<file path="src/rtl/uart_wb_master.sv">
// UART byte stream to Wishbone classic master bridge.
// Frames: 0x57 addr data (write) / 0x52 addr (read); replies with a status byte.
`timescale 1ns/1ps
module uart_wb_master #(
  parameter int AW         = 32,
  parameter int DW         = 32,
  parameter int RX_TIMEOUT = 120000,
  parameter int WB_TIMEOUT = 255
) (
  input  logic            i_clk,
  input  logic            i_rst_n,
  input  logic [7:0]      i_rx_data,
  input  logic            i_rx_stb,
  output logic [7:0]      o_tx_data,
  output logic            o_tx_stb,
  input  logic            i_tx_busy,
  output logic            o_wb_cyc,
  output logic            o_wb_stb,
  output logic            o_wb_we,
  output logic [AW-1:0]   o_wb_addr,
  output logic [DW-1:0]   o_wb_data,
  output logic [DW/8-1:0] o_wb_sel,
  input  logic [DW-1:0]   i_wb_data,
  input  logic            i_wb_ack,
  input  logic            i_wb_err,
  output logic            o_busy,
  output logic            o_rx_drop
);

  localparam int NA  = AW / 8;
  localparam int ND  = DW / 8;
  localparam int RTW = $clog2(RX_TIMEOUT + 1);
  localparam int WTW = $clog2(WB_TIMEOUT + 1);

  localparam logic [RTW-1:0] RX_LAST = RTW'(RX_TIMEOUT - 1);
  localparam logic [WTW-1:0] WB_LAST = WTW'(WB_TIMEOUT - 1);
  localparam logic [1:0]     A_LAST  = 2'(NA - 1);
  localparam logic [1:0]     D_LAST  = 2'(ND - 1);
  localparam logic [2:0]     RD_LEN  = 3'(ND + 1);

  typedef enum logic [2:0] {
    S_IDLE,
    S_ADDR,
    S_DATA,
    S_BUS,
    S_RESP
  } state_t;

  typedef enum logic {
    TX_RDY,
    TX_HOLD
  } txph_t;

  state_t          st_q, st_d;
  txph_t           ph_q, ph_d;
  logic            we_q, we_d;
  logic [AW-1:0]   addr_q, addr_d;
  logic [DW-1:0]   wdat_q, wdat_d;
  logic [1:0]      cnt_q, cnt_d;
  logic [RTW-1:0]  rxto_q, rxto_d;
  logic [WTW-1:0]  wbto_q, wbto_d;
  logic [DW+7:0]   rsp_q, rsp_d;
  logic [2:0]      left_q, left_d;
  logic [1:0]      hold_q, hold_d;
  logic            txs_q, txs_d;
  logic [7:0]      txd_q, txd_d;

  function automatic logic [AW-1:0] shin_a(
    input logic [AW-1:0] v,
    input logic [7:0]    b
  );
    return (v << 8) | AW'(b);
  endfunction

  function automatic logic [DW-1:0] shin_d(
    input logic [DW-1:0] v,
    input logic [7:0]    b
  );
    return (v << 8) | DW'(b);
  endfunction

  always_comb begin
    st_d   = st_q;
    ph_d   = ph_q;
    we_d   = we_q;
    addr_d = addr_q;
    wdat_d = wdat_q;
    cnt_d  = cnt_q;
    rxto_d = rxto_q;
    wbto_d = wbto_q;
    rsp_d  = rsp_q;
    left_d = left_q;
    hold_d = hold_q;
    txs_d  = 1'b0;
    txd_d  = txd_q;

    // Busy may lag the strobe; ignore it on the strobe cycle itself.
    if (ph_q == TX_HOLD) begin
      if (hold_q == 2'd2 || (hold_q != 2'd0 && i_tx_busy)) begin
        ph_d = TX_RDY;
      end else begin
        hold_d = hold_q + 2'd1;
      end
    end

    unique case (st_q)
      S_IDLE: begin
        if (i_rx_stb && (i_rx_data == 8'h57 || i_rx_data == 8'h52)) begin
          we_d   = (i_rx_data == 8'h57);
          cnt_d  = 2'd0;
          rxto_d = '0;
          st_d   = S_ADDR;
        end
      end
      S_ADDR: begin
        if (i_rx_stb) begin
          addr_d = shin_a(addr_q, i_rx_data);
          rxto_d = '0;
          if (cnt_q == A_LAST) begin
            cnt_d  = 2'd0;
            wbto_d = '0;
            st_d   = we_q ? S_DATA : S_BUS;
          end else begin
            cnt_d = cnt_q + 2'd1;
          end
        end else if (rxto_q == RX_LAST) begin
          st_d = S_IDLE;
        end else begin
          rxto_d = rxto_q + RTW'(1);
        end
      end
      S_DATA: begin
        if (i_rx_stb) begin
          wdat_d = shin_d(wdat_q, i_rx_data);
          rxto_d = '0;
          if (cnt_q == D_LAST) begin
            cnt_d  = 2'd0;
            wbto_d = '0;
            st_d   = S_BUS;
          end else begin
            cnt_d = cnt_q + 2'd1;
          end
        end else if (rxto_q == RX_LAST) begin
          st_d = S_IDLE;
        end else begin
          rxto_d = rxto_q + RTW'(1);
        end
      end
      S_BUS: begin
        if (i_wb_err) begin
          rsp_d  = {8'h45, {DW{1'b0}}};
          left_d = 3'd1;
          st_d   = S_RESP;
        end else if (i_wb_ack) begin
          rsp_d  = we_q ? {8'h4B, {DW{1'b0}}} : {8'h44, i_wb_data};
          left_d = we_q ? 3'd1 : RD_LEN;
          st_d   = S_RESP;
        end else if (wbto_q == WB_LAST) begin
          rsp_d  = {8'h45, {DW{1'b0}}};
          left_d = 3'd1;
          st_d   = S_RESP;
        end else begin
          wbto_d = wbto_q + WTW'(1);
        end
      end
      S_RESP: begin
        if (ph_q == TX_RDY && !i_tx_busy) begin
          txs_d  = 1'b1;
          txd_d  = rsp_q[DW+7 -: 8];
          rsp_d  = rsp_q << 8;
          left_d = left_q - 3'd1;
          ph_d   = TX_HOLD;
          hold_d = 2'd0;
          if (left_q == 3'd1) begin
            st_d = S_IDLE;
          end
        end
      end
      default: st_d = S_IDLE;
    endcase
  end

  always_ff @(posedge i_clk or negedge i_rst_n) begin
    if (!i_rst_n) begin
      st_q   <= S_IDLE;
      ph_q   <= TX_RDY;
      we_q   <= 1'b0;
      addr_q <= '0;
      wdat_q <= '0;
      cnt_q  <= '0;
      rxto_q <= '0;
      wbto_q <= '0;
      rsp_q  <= '0;
      left_q <= '0;
      hold_q <= '0;
      txs_q  <= 1'b0;
      txd_q  <= '0;
    end else begin
      st_q   <= st_d;
      ph_q   <= ph_d;
      we_q   <= we_d;
      addr_q <= addr_d;
      wdat_q <= wdat_d;
      cnt_q  <= cnt_d;
      rxto_q <= rxto_d;
      wbto_q <= wbto_d;
      rsp_q  <= rsp_d;
      left_q <= left_d;
      hold_q <= hold_d;
      txs_q  <= txs_d;
      txd_q  <= txd_d;
    end
  end

  assign o_wb_cyc  = (st_q == S_BUS);
  assign o_wb_stb  = (st_q == S_BUS);
  assign o_wb_we   = we_q;
  assign o_wb_addr = addr_q;
  assign o_wb_data = wdat_q;
  assign o_wb_sel  = {ND{st_q == S_BUS}};
  assign o_tx_stb  = txs_q;
  assign o_tx_data = txd_q;
  assign o_busy    = (st_q != S_IDLE);
  assign o_rx_drop = i_rx_stb && (st_q == S_BUS || st_q == S_RESP);

endmodule
</file>
<file path="config.mk">
export PLATFORM = ihp-sg13g2
export DESIGN_NAME = uart_wb_master
export DESIGN_NICKNAME = d
export VERILOG_FILES = /design/src/rtl/uart_wb_master.sv
export SDC_FILE = /design/constraint.sdc
export NUM_CORES = 1
export LEC_CHECK = 0
export ABC_CLOCK_PERIOD_IN_PS = 1570
export BUFFER_PORTS_ARGS = -buffer_cell sg13g2_buf_2
export CELL_PAD_IN_SITES_DETAIL_PLACEMENT = 1
export CELL_PAD_IN_SITES_GLOBAL_PLACEMENT = 1
export CORE_MARGIN = 24
export CORE_UTILIZATION = 46
export DETAILED_ROUTE_END_ITERATION = 10
export MAX_ROUTING_LAYER = Metal4
export PLACE_DENSITY = 0.86
export RECOVER_POWER = 50
export SLEW_MARGIN = 5
export SYNTH_ARGS = -nofsm -noshare
export SYNTH_HDL_FRONTEND = slang
export SYNTH_SLANG_ARGS = --single-unit
export TNS_END_PERCENT = 100
</file>
<file path="constraint.sdc">
create_clock -name i_clk -period 1.57 [get_ports i_clk]
set_input_delay 0.0785 -clock i_clk [delete_from_list [all_inputs] [get_ports i_clk]]
set_output_delay 0.0785 -clock i_clk [all_outputs]
set_load 0.01 [all_outputs]
</file>
==> impl_metrics.py, run 1 <==
metrics = {
    "sta": {
        "skew_ns": 0.00757,
        "min_period_ns": 1.45,
        "finalHoldViolations": 0,
        "setup_violations": 0,
        "timing.fmax_ghz": 0.691,
        "fanout_violations": 1,
        "worst-slew-pin-transition_ns": 0.361,
        "rsz0062_at_grt": "no",
        "relSlewSlack_pct": 85.6,
        "drv_slew": 0,
        "setup_tns_ns": 0,
        "finalCritPeriodShare_pct": 92.1,
    },
    "global_route": {
        "grt_max_degree": 17,
        "use_metal3_pct": 12.6,
        "gr-max-usage-layer": "Metal2",
        "antenna_found_initial": 0,
        "grt_pass1_vias": 5836,
        "grt_use_total_pct": 12.0,
        "metal2_usage_pct": 23.2,
        "grt_pass1_wl_um": 44500,
        "grt_overflow": 0,
        "use_metal4_pct": 0.108,
    },
    "run": {
        "max-cap-violations": 0,
    },
    "placed_design": {
        "hpwl_um": 20000,
        "place_area_um2": 13400,
        "globalplace.congestion": 0.722,
        "port_buffers": 127,
    },
    "clock_tree": {
        "cts-root-buf": "buf_8",
        "clk_pin_slew_ns": 0.03,
        "clkSinkCount": 150,
        "numCtsBuffers": 49,
        "cts_max_path_buffers": 3,
        "htreeDepth": 5,
        "cts_tree": "done",
        "worst_skew_pair.late_latency_ns": 0.37,
    },
    "hold_path": {
        "whs_path_depth": 3,
        "min_from": "i_rx_stb",
        "hold_path.class": "in -> reg",
        "whs_endpoint": "cnt_q[0]",
    },
    "synth": {
        "synthesis.area_um2": 12200,
        "avgSynthCellArea_um2": 20.3,
        "synthTopCellsByArea": "dfrbpq_1, mux2_1, o21ai_1, nand2_1, a22oi_1",
        "ys_seq_elements": 150,
        "ys_types": 30,
        "yosysTopAreaCell": "dfrbpq_1",
        "yosys_warnings": 1,
        "synth_top_area_share_pct": 60.5,
        "syn-instance-count": 598,
        "syn_nets": 644,
        "seq_area_frac_synth_pct": 60.5,
    },
    "die": {
        "die_y_um": 211,
        "die_width_um": 211,
        "fp-row-count": 42,
        "coreArea_um2": 25800,
        "die-area_um2": 44300,
        "ios": 128,
        "start_util_pct": 47.2,
        "nWellTaps": 0,
    },
    "critical_path": {
        "cpMaxStageDelayCell": "and4_1",
        "crit_type": "reg -> reg",
        "crit_chain": "nand4_1, nor2_2, and4_1, buf_1, nor2_1, xnor2_1, nor2_1",
        "worstReg2RegEnd": "rxto_q[6]",
        "critPathLaunchType": "register",
        "crit_path_frequent_cell": "nor2_1",
        "ff2ff_setup_slack_ns": 0.12,
        "crit_fanout": 8,
        "reg2reg_from": "rxto_q[0]",
        "endpoint_kind": "register",
        "worstPathRequired_ns": 1.81,
        "critPathMaxStageDelay_ns": 0.27,
        "cp_data_arrival_time_ns": 1.69,
        "reg2regPathDepth": 7,
    },
    "detailed_routing": {
        "vias": 5445,
        "wl_metal4_um": 660,
        "wirelength_um": 28900,
        "vias_per_cell": 6.34,
        "drt_iter0_markers": 274,
        "drt-wirelength-per-cell_um": 33.7,
        "metal2_length_um": 16400,
        "wl_metal3_um": 11900,
        "detail-route-antenna-nets": 0,
        "drc": 0,
        "drtPass1Iterations": 4,
    },
    "layout": {
        "finish.instance_area_um2": 15600,
        "most-common-layout-cells": "dfrbpq_1, buf_1, buf_2",
        "layout-drive-gt1-share_pct": 17.8,
        "fillCellCount": 1581,
        "multi_input_area_um2": 4230,
        "final_common_cell": "dfrbpq_1",
        "area.sequential_um2": 7350,
        "syn_to_final_growth_pct": 28.7,
        "diodes": 0,
        "final_nets": 897,
    },
    "power": {
        "p_leak_nw": 663,
        "p_per_area_nw_per_um2": 947,
        "max-vdd-ir-drop_mv": 18.8,
    },
    "outcome": {
        "status": "finished, violations left",
        "violations": "fanout limit",
    },
}
[synth_stat cells]
| cell type | n |
|---|---|
| and4_1 | 3 |
| a21o_1 | 8 |
| buf_1 | 21 |
| a22oi_1 | 23 |
| nand4_1 | 6 |
| a221oi_1 | 3 |
| nor4_1 | 4 |
| buf_8 | 3 |
| dfrbpq_1 | 150 |
| and2_1 | 8 |
| and3_1 | 2 |
| xor2_1 | 6 |
| o21ai_1 | 54 |
| nand2_2 | 1 |
| nand2_1 | 63 |
| a21oi_1 | 20 |
| buf_2 | 9 |
| nand2b_1 | 7 |
| or2_1 | 6 |
| nor2b_1 | 14 |
| nor3_1 | 17 |
| nand3_1 | 10 |
| xnor2_1 | 12 |
| nor2_1 | 34 |
| nand3b_1 | 5 |
| buf_4 | 12 |
| nor3_2 | 3 |
| inv_1 | 21 |
| nor2_2 | 1 |
| mux2_1 | 72 |
[layer usage]
layer / up-vias / share of wire, %
Metal3: 92 / 41
Metal4: 0 / 2.3
Metal5: - / 0
Metal1: 2702 / -
Metal2: 2651 / 57
[repair_timing]
| action | 4_1_cts | 5_1_grt |
|---|---|---|
| hold buffers | 40 | 0 |
| hold endpoints to repair | 48 | 0 |
| setup endpoints to repair | 0 | 41 |
| gates resized for setup | 0 | 5 |
| setup buffers | 0 | 5 |
[flip-flops by register name, summed over array words and instances (netlist names)]
signal     cells
o_wb_we        1
o_tx_data      8
rsp_q         40
hold_q         2
o_tx_stb       1
rxto_q        17
left_q         3
ph_q           1
o_wb_data     32
cnt_q          2
o_wb_addr     32
wbto_q         8
st_q           3
[report_power, final]
group	switching, W	internal (W)	total [W]
Clock	0.00134	0.00304	0.00438
Combinational	0.00145	0.00136	0.00280
Sequential	0.000626	0.00700	0.00763
[logic make-up (layout without fill, tap and decap cells)]
kind of cell,Yosys count,after routing,share of synthesized area (%)
flops,150,150,60.5
mux,72,72,10.7
buf+inv,66,327,4.88
simple gates,184,184,13.0
compound gates,108,108,8.77
xor+xnor,18,18,2.15
[area by class of cell]
| type | count | share of cell area [%] |
|---|---|---|
| inverters | 21 | 0.731 |
| multi-input cells | 382 | 27.1 |
| flip-flops and latches | 150 | 47.0 |
| clock buffers | 49 | 9.62 |
| repair buffers | 247 | 15.2 |
| clock inverters | 10 | 0.348 |
[per-stage QoR]
step | worst slack [ns] | util, % | hold WS, ns | power, W | std cells
CTS | 0.0253 | 60.8 | 0.00531 | 0.0149 | 854
finish | 0.123 | 60.7 | 0.0255 | 0.0148 | 859
global placement | 0.185 | 52.2 | 0.252 | 0.0102 | 755
global route | 0.0197 | 60.7 | 0.0173 | 0.0154 | 859
floorplan | 0.408 | - | 0.173 | 0.00913 | 598
detailed placement | 0.0833 | 52.2 | 0.267 | 0.0104 | 755
[worst max-delay path: cells and delay by family, from the launching register on]
kind | cells | cell delay (ns)
xor+xnor | 1 | 0.10
buf+inv | 1 | 0.18
flops | 1 | 0.23
simple gates | 5 | 0.80
[worst max path at each step]
stage	cells after the start	slack (ns)	to	start
floorplan	10	0.41	rsp_q[31]	st_q[1]
global placement	7	0.18	rxto_q[5]	st_q[1]
detailed placement	7	0.08	rxto_q[1]	st_q[1]
CTS	8	0.03	o_wb_we	st_q[1]
global route	8	0.02	o_wb_we	st_q[1]
finish	7	0.12	rxto_q[6]	rxto_q[0]
No activity file was read; power rests on OpenSTA's default activity.
==> run 2, diff against run 1 <==
--- a/config.mk
+++ b/config.mk
@@ -10,10 +10,12 @@
 export CELL_PAD_IN_SITES_DETAIL_PLACEMENT = 1
 export CELL_PAD_IN_SITES_GLOBAL_PLACEMENT = 1
 export CORE_MARGIN = 24
-export CORE_UTILIZATION = 46
+export CORE_UTILIZATION = 24
+export CTS_BUF_LIST = sg13g2_buf_4
 export DETAILED_ROUTE_END_ITERATION = 10
+export GPL_ROUTABILITY_DRIVEN = 0
 export MAX_ROUTING_LAYER = Metal4
-export PLACE_DENSITY = 0.86
+export PLACE_DENSITY = 0.52
 export RECOVER_POWER = 50
 export SLEW_MARGIN = 5
 export SYNTH_ARGS = -nofsm -noshare
==> run 2 against run 1 <==
Effect of this change:
- the run still ends with fanout limit unresolved
- critical path depth unchanged
- via count down 7.0%
- die area is 68% higher
- routed wire length down 6.7%
- count of clock-buffer cells in the layout unchanged
- flip-flop and latch count did not move
- largest cell class unchanged
- largest power group unchanged
==> impl_metrics.py, run 2 (synthesis results as in run 1) <==
metrics = {
    "critical_path": {
        "worstReg2RegEnd": "rxto_q[9]",
        "crit_path_frequent_cell": "buf_1",
        "cpMaxStageDelayCell": "nor3_1",
        "cp_data_arrival_time_ns": 1.69,
        "endpoint_kind": "register",
        "crit_fanout": 8,
        "critical_path.top_delay_family": "buffers and inverters",
        "critPathLaunchType": "register",
        "crit_chain": "buf_1, nor3_1, inv_1, or2_1, o21ai_1, buf_1, nor2_1",
        "crit_cells": 7,
        "reg2reg_from": "st_q[2]",
        "cp_num_buf_inv": 3,
        "worstPathRequired_ns": 1.84,
        "critPathMaxStageDelay_ns": 0.22,
        "crit_type": "reg -> reg",
        "ff2ff_setup_slack_ns": 0.15,
        "reg2regPathDepth": 7,
        "crit_path_start": "st_q[2]",
        "crit_end": "rxto_q[9]",
    },
    "clock_tree": {
        "htreeDepth": 5,
        "clkSinkCount": 150,
        "worst_skew_pair.late_latency_ns": 0.39,
        "clk_pin_slew_ns": 0.04,
        "cts_tree": "done",
        "numCtsBuffers": 49,
        "cts-root-buf": "buf_4",
        "cts_max_path_buffers": 3,
    },
    "layout": {
        "area.sequential_um2": 7350,
        "final_nets": 906,
        "multi_input_area_um2": 4220,
        "fillCellCount": 3443,
        "final_common_cell": "dfrbpq_1",
        "diodes": 0,
        "largest_reg_flops": 40,
        "fin_util_pct": 30.2,
        "stdcell_count": 868,
        "layout-drive-gt1-share_pct": 17.9,
        "top_register": "rsp_q",
        "most-common-layout-cells": "dfrbpq_1, buf_1, buf_2",
        "syn_to_final_growth_pct": 22.6,
        "finish.instance_area_um2": 14900,
    },
    "placed_design": {
        "dp.cells": 763,
        "place_area_um2": 13500,
        "hpwl_um": 20300,
        "port_buffers": 127,
    },
    "sta": {
        "timing.fmax_ghz": 0.704,
        "skew_ns": 0.0131,
        "relSlewSlack_pct": 89.2,
        "drv_slew": 0,
        "setup_violations": 0,
        "min_period_ns": 1.42,
        "fanout_violations": 1,
        "finalCritPeriodShare_pct": 90.4,
        "finalHoldViolations": 0,
        "worst-slew-pin-transition_ns": 0.272,
    },
    "die": {
        "die-area_um2": 74600,
        "start_util_pct": 24.7,
        "coreArea_um2": 49300,
        "die_y_um": 273,
        "fp-row-count": 58,
        "nWellTaps": 0,
        "ios": 128,
        "die_width_um": 273,
    },
    "detailed_routing": {
        "drc": 0,
        "wirelength_um": 27000,
        "drtPass1Iterations": 4,
        "drt-wirelength-per-cell_um": 31.1,
        "drt_iter0_markers": 199,
        "vias": 5063,
        "vias_per_cell": 5.83,
        "detail-route-antenna-nets": 0,
    },
    "global_route": {
        "grt_pass1_wl_um": 41100,
        "grt_pass1_vias": 5873,
        "antenna_found_initial": 0,
        "grt_max_degree": 17,
        "grt_overflow": 0,
        "grt_use_total_pct": 6.67,
    },
    "outcome": {
        "violations": "fanout limit",
        "status": "finished, violations left",
    },
    "power": {
        "p_leak_nw": 2160,
        "p_per_area_nw_per_um2": 834,
        "max-vdd-ir-drop_mv": 22.1,
    },
    "hold_path": {
        "hold_path.class": "in -> reg",
    },
    "run": {
        "max-cap-violations": 0,
    },
}
## run 2: cell types whose count changed in the layout (fill, tap and decap cells not counted), sizes merged
cell / before / now
buf: 256 / 262
dlygate4sd3: 40 / 43
## run 2: timing repair
item,CTS,global route
gates resized for setup,0,5
setup endpoints to repair,0,48
setup buffers,0,3
hold buffers,43,0
endpoints found under the hold margin,53,0
## run 2: worst min path at each step
stage                       startpoint         to  cells after the start  slack (ns)
final                         i_wb_ack  rsp_q[33]                      5        0.05
after global routing          i_wb_ack  rsp_q[33]                      5        0.02
after CTS                     i_wb_ack  rsp_q[33]                      5        0.02
after detailed placement  i_wb_data[6]   rsp_q[6]                      3        0.26
after global placement    i_wb_data[6]   rsp_q[6]                      3        0.25
after floorplan           i_rx_data[2]    o_wb_we                      2        0.17
## run 2: layout make-up
class | instances | area share (%)
timing repair buffer | 256 | 16.4
inverter | 21 | 0.767
clock inverter | 10 | 0.365
sequential | 150 | 49.3
clock buffer | 49 | 4.77
multi-input combinational | 382 | 28.4
## run 2: metrics by stage
step / hold slack (ns) / total power [W] / worst slack, ns / TNS (ns)
6_report: 0.0523 / 0.0124 / 0.150 / 0
4_1_cts: 0.0245 / 0.0127 / 0.0456 / 0
5_1_grt: 0.0234 / 0.0131 / -0.0109 / -0.0194
2_1_floorplan: 0.173 / 0.00913 / 0.408 / 0
3_3_place_gp: 0.254 / 0.0104 / 0.0684 / 0
3_5_place_dp: 0.255 / 0.0104 / 0.0553 / 0
## run 2: routing by layer
metal   GRT usage (%)  vias to the layer above  routed length [um]
Metal1              -                     2705                   -
Metal2           11.4                     2350               14400
Metal3           8.23                        8               12500
Metal4              0                        0                  47
Metal5              -                        -                   0
## run 2: where the power goes
group	internal [W]	switching [W]
clock network	0.00116	0.00101
logic	0.00137	0.00135
registers	0.00698	0.000556
## run 2: worst min-delay path, cell delays in order
cell	delay, ns
buf_2	0.08
inv_1	0.04
nor3_2	0.06
a22oi_1	0.08
o21ai_1	0.06
==> run 3, diff against run 2 <==
--- a/config.mk
+++ b/config.mk
@@ -5,6 +5,7 @@
 export SDC_FILE = /design/constraint.sdc
 export NUM_CORES = 1
 export LEC_CHECK = 0
+export ABC_AREA = 1
 export ABC_CLOCK_PERIOD_IN_PS = 1570
 export BUFFER_PORTS_ARGS = -buffer_cell sg13g2_buf_2
 export CELL_PAD_IN_SITES_DETAIL_PLACEMENT = 1
==> run 3 against run 2 <==
Effect of this change:
- the run still ends with fanout limit unresolved
- fmax is 1.5% lower
- non-clock buffer count is 1 higher
- combinational power is 12% higher
- synthesized cell count is 6.9% higher
- largest power group unchanged
==> impl_metrics.py, run 3 <==
metrics = {
    "critical_path": {
        "worstReg2RegEnd": "rxto_q[5]",
        "critPathLaunchType": "register",
        "endpoint_kind": "register",
        "worstPathRequired_ns": 1.81,
        "cp_data_arrival_time_ns": 1.68,
        "ff2ff_setup_slack_ns": 0.13,
        "crit_chain": "inv_1, nor3_1, nor2_2, nor2_1, nand2b_1, nand2_2, buf_1, nor2b_1, a221oi_1",
        "reg2regPathDepth": 9,
        "critPathMaxStageDelay_ns": 0.23,
        "crit_type": "reg -> reg",
        "crit_fanout": 7,
        "reg2reg_from": "st_q[1]",
        "cpMaxStageDelayCell": "dfrbpq_1",
    },
    "clock_tree": {
        "clkSinkCount": 150,
        "cts_max_path_buffers": 3,
        "cts_tree": "done",
        "numCtsBuffers": 49,
        "clk_pin_slew_ns": 0.04,
        "worst_skew_pair.late_latency_ns": 0.39,
        "cts-root-buf": "buf_4",
        "htreeDepth": 5,
    },
    "synth": {
        "synthesis.area_um2": 11900,
        "syn-instance-count": 639,
        "seq_area_frac_synth_pct": 62.0,
        "synth_flop_cell": "dfrbpq_1",
        "ys_types": 29,
        "avgSynthCellArea_um2": 18.6,
        "synth_top_area_share_pct": 62.0,
        "ys_seq_elements": 150,
        "netlist_top_cells_count": "dfrbpq_1, nand2_1, o21ai_1",
        "yosysTopAreaCell": "dfrbpq_1",
        "yosys_warnings": 1,
        "synthTopCellsByArea": "dfrbpq_1, mux2_1, o21ai_1, nand2_1, inv_1",
        "syn_nets": 685,
        "yosysMostFrequentCell": "dfrbpq_1",
    },
    "detailed_routing": {
        "vias_per_cell": 5.75,
        "drt_iter0_markers": 155,
        "detail-route-antenna-nets": 0,
        "drc": 0,
        "drtPass1Iterations": 4,
        "vias": 5294,
        "drt-wirelength-per-cell_um": 29.5,
        "wirelength_um": 27200,
    },
    "layout": {
        "multi_input_area_um2": 3810,
        "syn_to_final_growth_pct": 25.4,
        "largest_reg_flops": 40,
        "layout-drive-gt1-share_pct": 17.7,
        "finish.instance_area_um2": 14900,
        "fillCellCount": 3466,
        "most-common-layout-cells": "dfrbpq_1, buf_1, buf_2",
        "top_register": "rsp_q",
        "final_common_cell": "dfrbpq_1",
        "diodes": 0,
        "area.sequential_um2": 7350,
        "final_nets": 958,
    },
    "global_route": {
        "grt_max_degree": 17,
        "antenna_found_initial": 0,
        "grt_overflow": 0,
        "grt_use_total_pct": 6.88,
        "grt_pass1_wl_um": 41700,
        "grt_pass1_vias": 5984,
    },
    "sta": {
        "finalHoldViolations": 0,
        "worst-slew-pin-transition_ns": 0.348,
        "hold_ws_ns": 0.0472,
        "min_period_ns": 1.44,
        "fanout_violations": 1,
        "drv_slew": 0,
        "setup_slack_ns": 0.128,
        "timing.fmax_ghz": 0.694,
        "setup_violations": 0,
        "skew_ns": 0.0129,
        "finalCritPeriodShare_pct": 91.8,
        "relSlewSlack_pct": 86.1,
        "rsz0062_at_grt": "yes",
    },
    "die": {
        "nWellTaps": 0,
        "start_util_pct": 24.3,
        "die_y_um": 270,
        "fp-row-count": 58,
        "die-area_um2": 73100,
        "coreArea_um2": 48700,
        "ios": 128,
        "die_width_um": 270,
    },
    "placed_design": {
        "hpwl_um": 20900,
        "dp_slack_ns": 0.122,
        "place_area_um2": 13400,
        "port_buffers": 127,
    },
    "outcome": {
        "status": "finished, violations left",
        "violations": "fanout limit",
    },
    "run": {
        "max-cap-violations": 0,
    },
    "hold_path": {
        "whs_path_depth": 5,
        "whs_endpoint": "rsp_q[33]",
        "min_from": "i_wb_ack",
        "hold_path.class": "in -> reg",
    },
    "power": {
        "p_leak_nw": 2120,
        "max-vdd-ir-drop_mv": 11.7,
        "p_per_area_nw_per_um2": 851,
    },
}
==> run 3: cell count changes after synthesis, sizes merged, moves of 13 or more <==
cell / delta
inv: +50
mux2: -29
o21ai: +25
nand2: +20
nor2: +14
a21oi: +13
==> run 3: kinds of logic after synthesis <==
group | share of synthesized area (%)
xor+xnor | 0.245
flops | 62.0
buf+inv | 6.09
compound gates | 11.3
simple gates | 13.8
mux | 6.58
==> run 3: where the power goes <==
| group | internal [W] | total [W] | switching (W) |
|---|---|---|---|
| Sequential | 0.00693 | 0.00743 | 0.000505 |
| Combinational | 0.00136 | 0.00305 | 0.00169 |
| Clock | 0.00116 | 0.00218 | 0.00102 |
==> run 3: critical path: cells and delay by family, from the launching register on <==
family | cells | cell delay [ns]
DFF | 1 | 0.23
and+or+nand+nor | 6 | 0.74
buffers and inverters | 2 | 0.21
AOI/OAI and AO/OA | 1 | 0.13
==> run 3: stage by stage <==
step,total power (W),setup TNS (ns),instances,util [%]
3_5_place_dp,0.0107,0,813,27.6
6_report,0.0127,0,920,30.5
5_1_grt,0.0134,-0.0196,920,30.5
3_3_place_gp,0.0106,0,813,27.6
2_1_floorplan,0.00915,0,639,-
4_1_cts,0.0130,0,915,30.6
==> run 3: routing by layer <==
metal,global-route usage [%],routed length (um)
Metal2,11.7,14300
Metal3,8.45,12800
Metal4,0.0118,80
Metal5,-,0
==> run 3: worst max path at each step <==
stage / cells past startpoint / from / slack (ns) / end
after floorplan: 10 / st_q[2] / 0.23 / rsp_q[11]
after global placement: 9 / st_q[0] / 0.1 / rxto_q[5]
after detailed placement: 9 / st_q[0] / 0.12 / rxto_q[5]
after CTS: 9 / st_q[0] / 0.1 / rxto_q[5]
after global routing: 11 / st_q[1] / -0.01 / wbto_q[2]
final: 9 / st_q[1] / 0.13 / rxto_q[5]
==> run 3: timing repair <==
action / 4_1_cts / 5_1_grt
hold endpoints to repair: 54 / 0
hold buffers: 43 / 0
setup endpoints to repair: 0 / 19
gates resized for setup: 0 / 4
setup buffers: 0 / 5
==> run 3: area by class of cell <==
type	count	area share, %
inverter	71	2.63
clock buffer	49	4.78
multi-input combinational	383	25.6
clock inverter	10	0.366
sequential	150	49.4
timing repair buffer	257	17.2
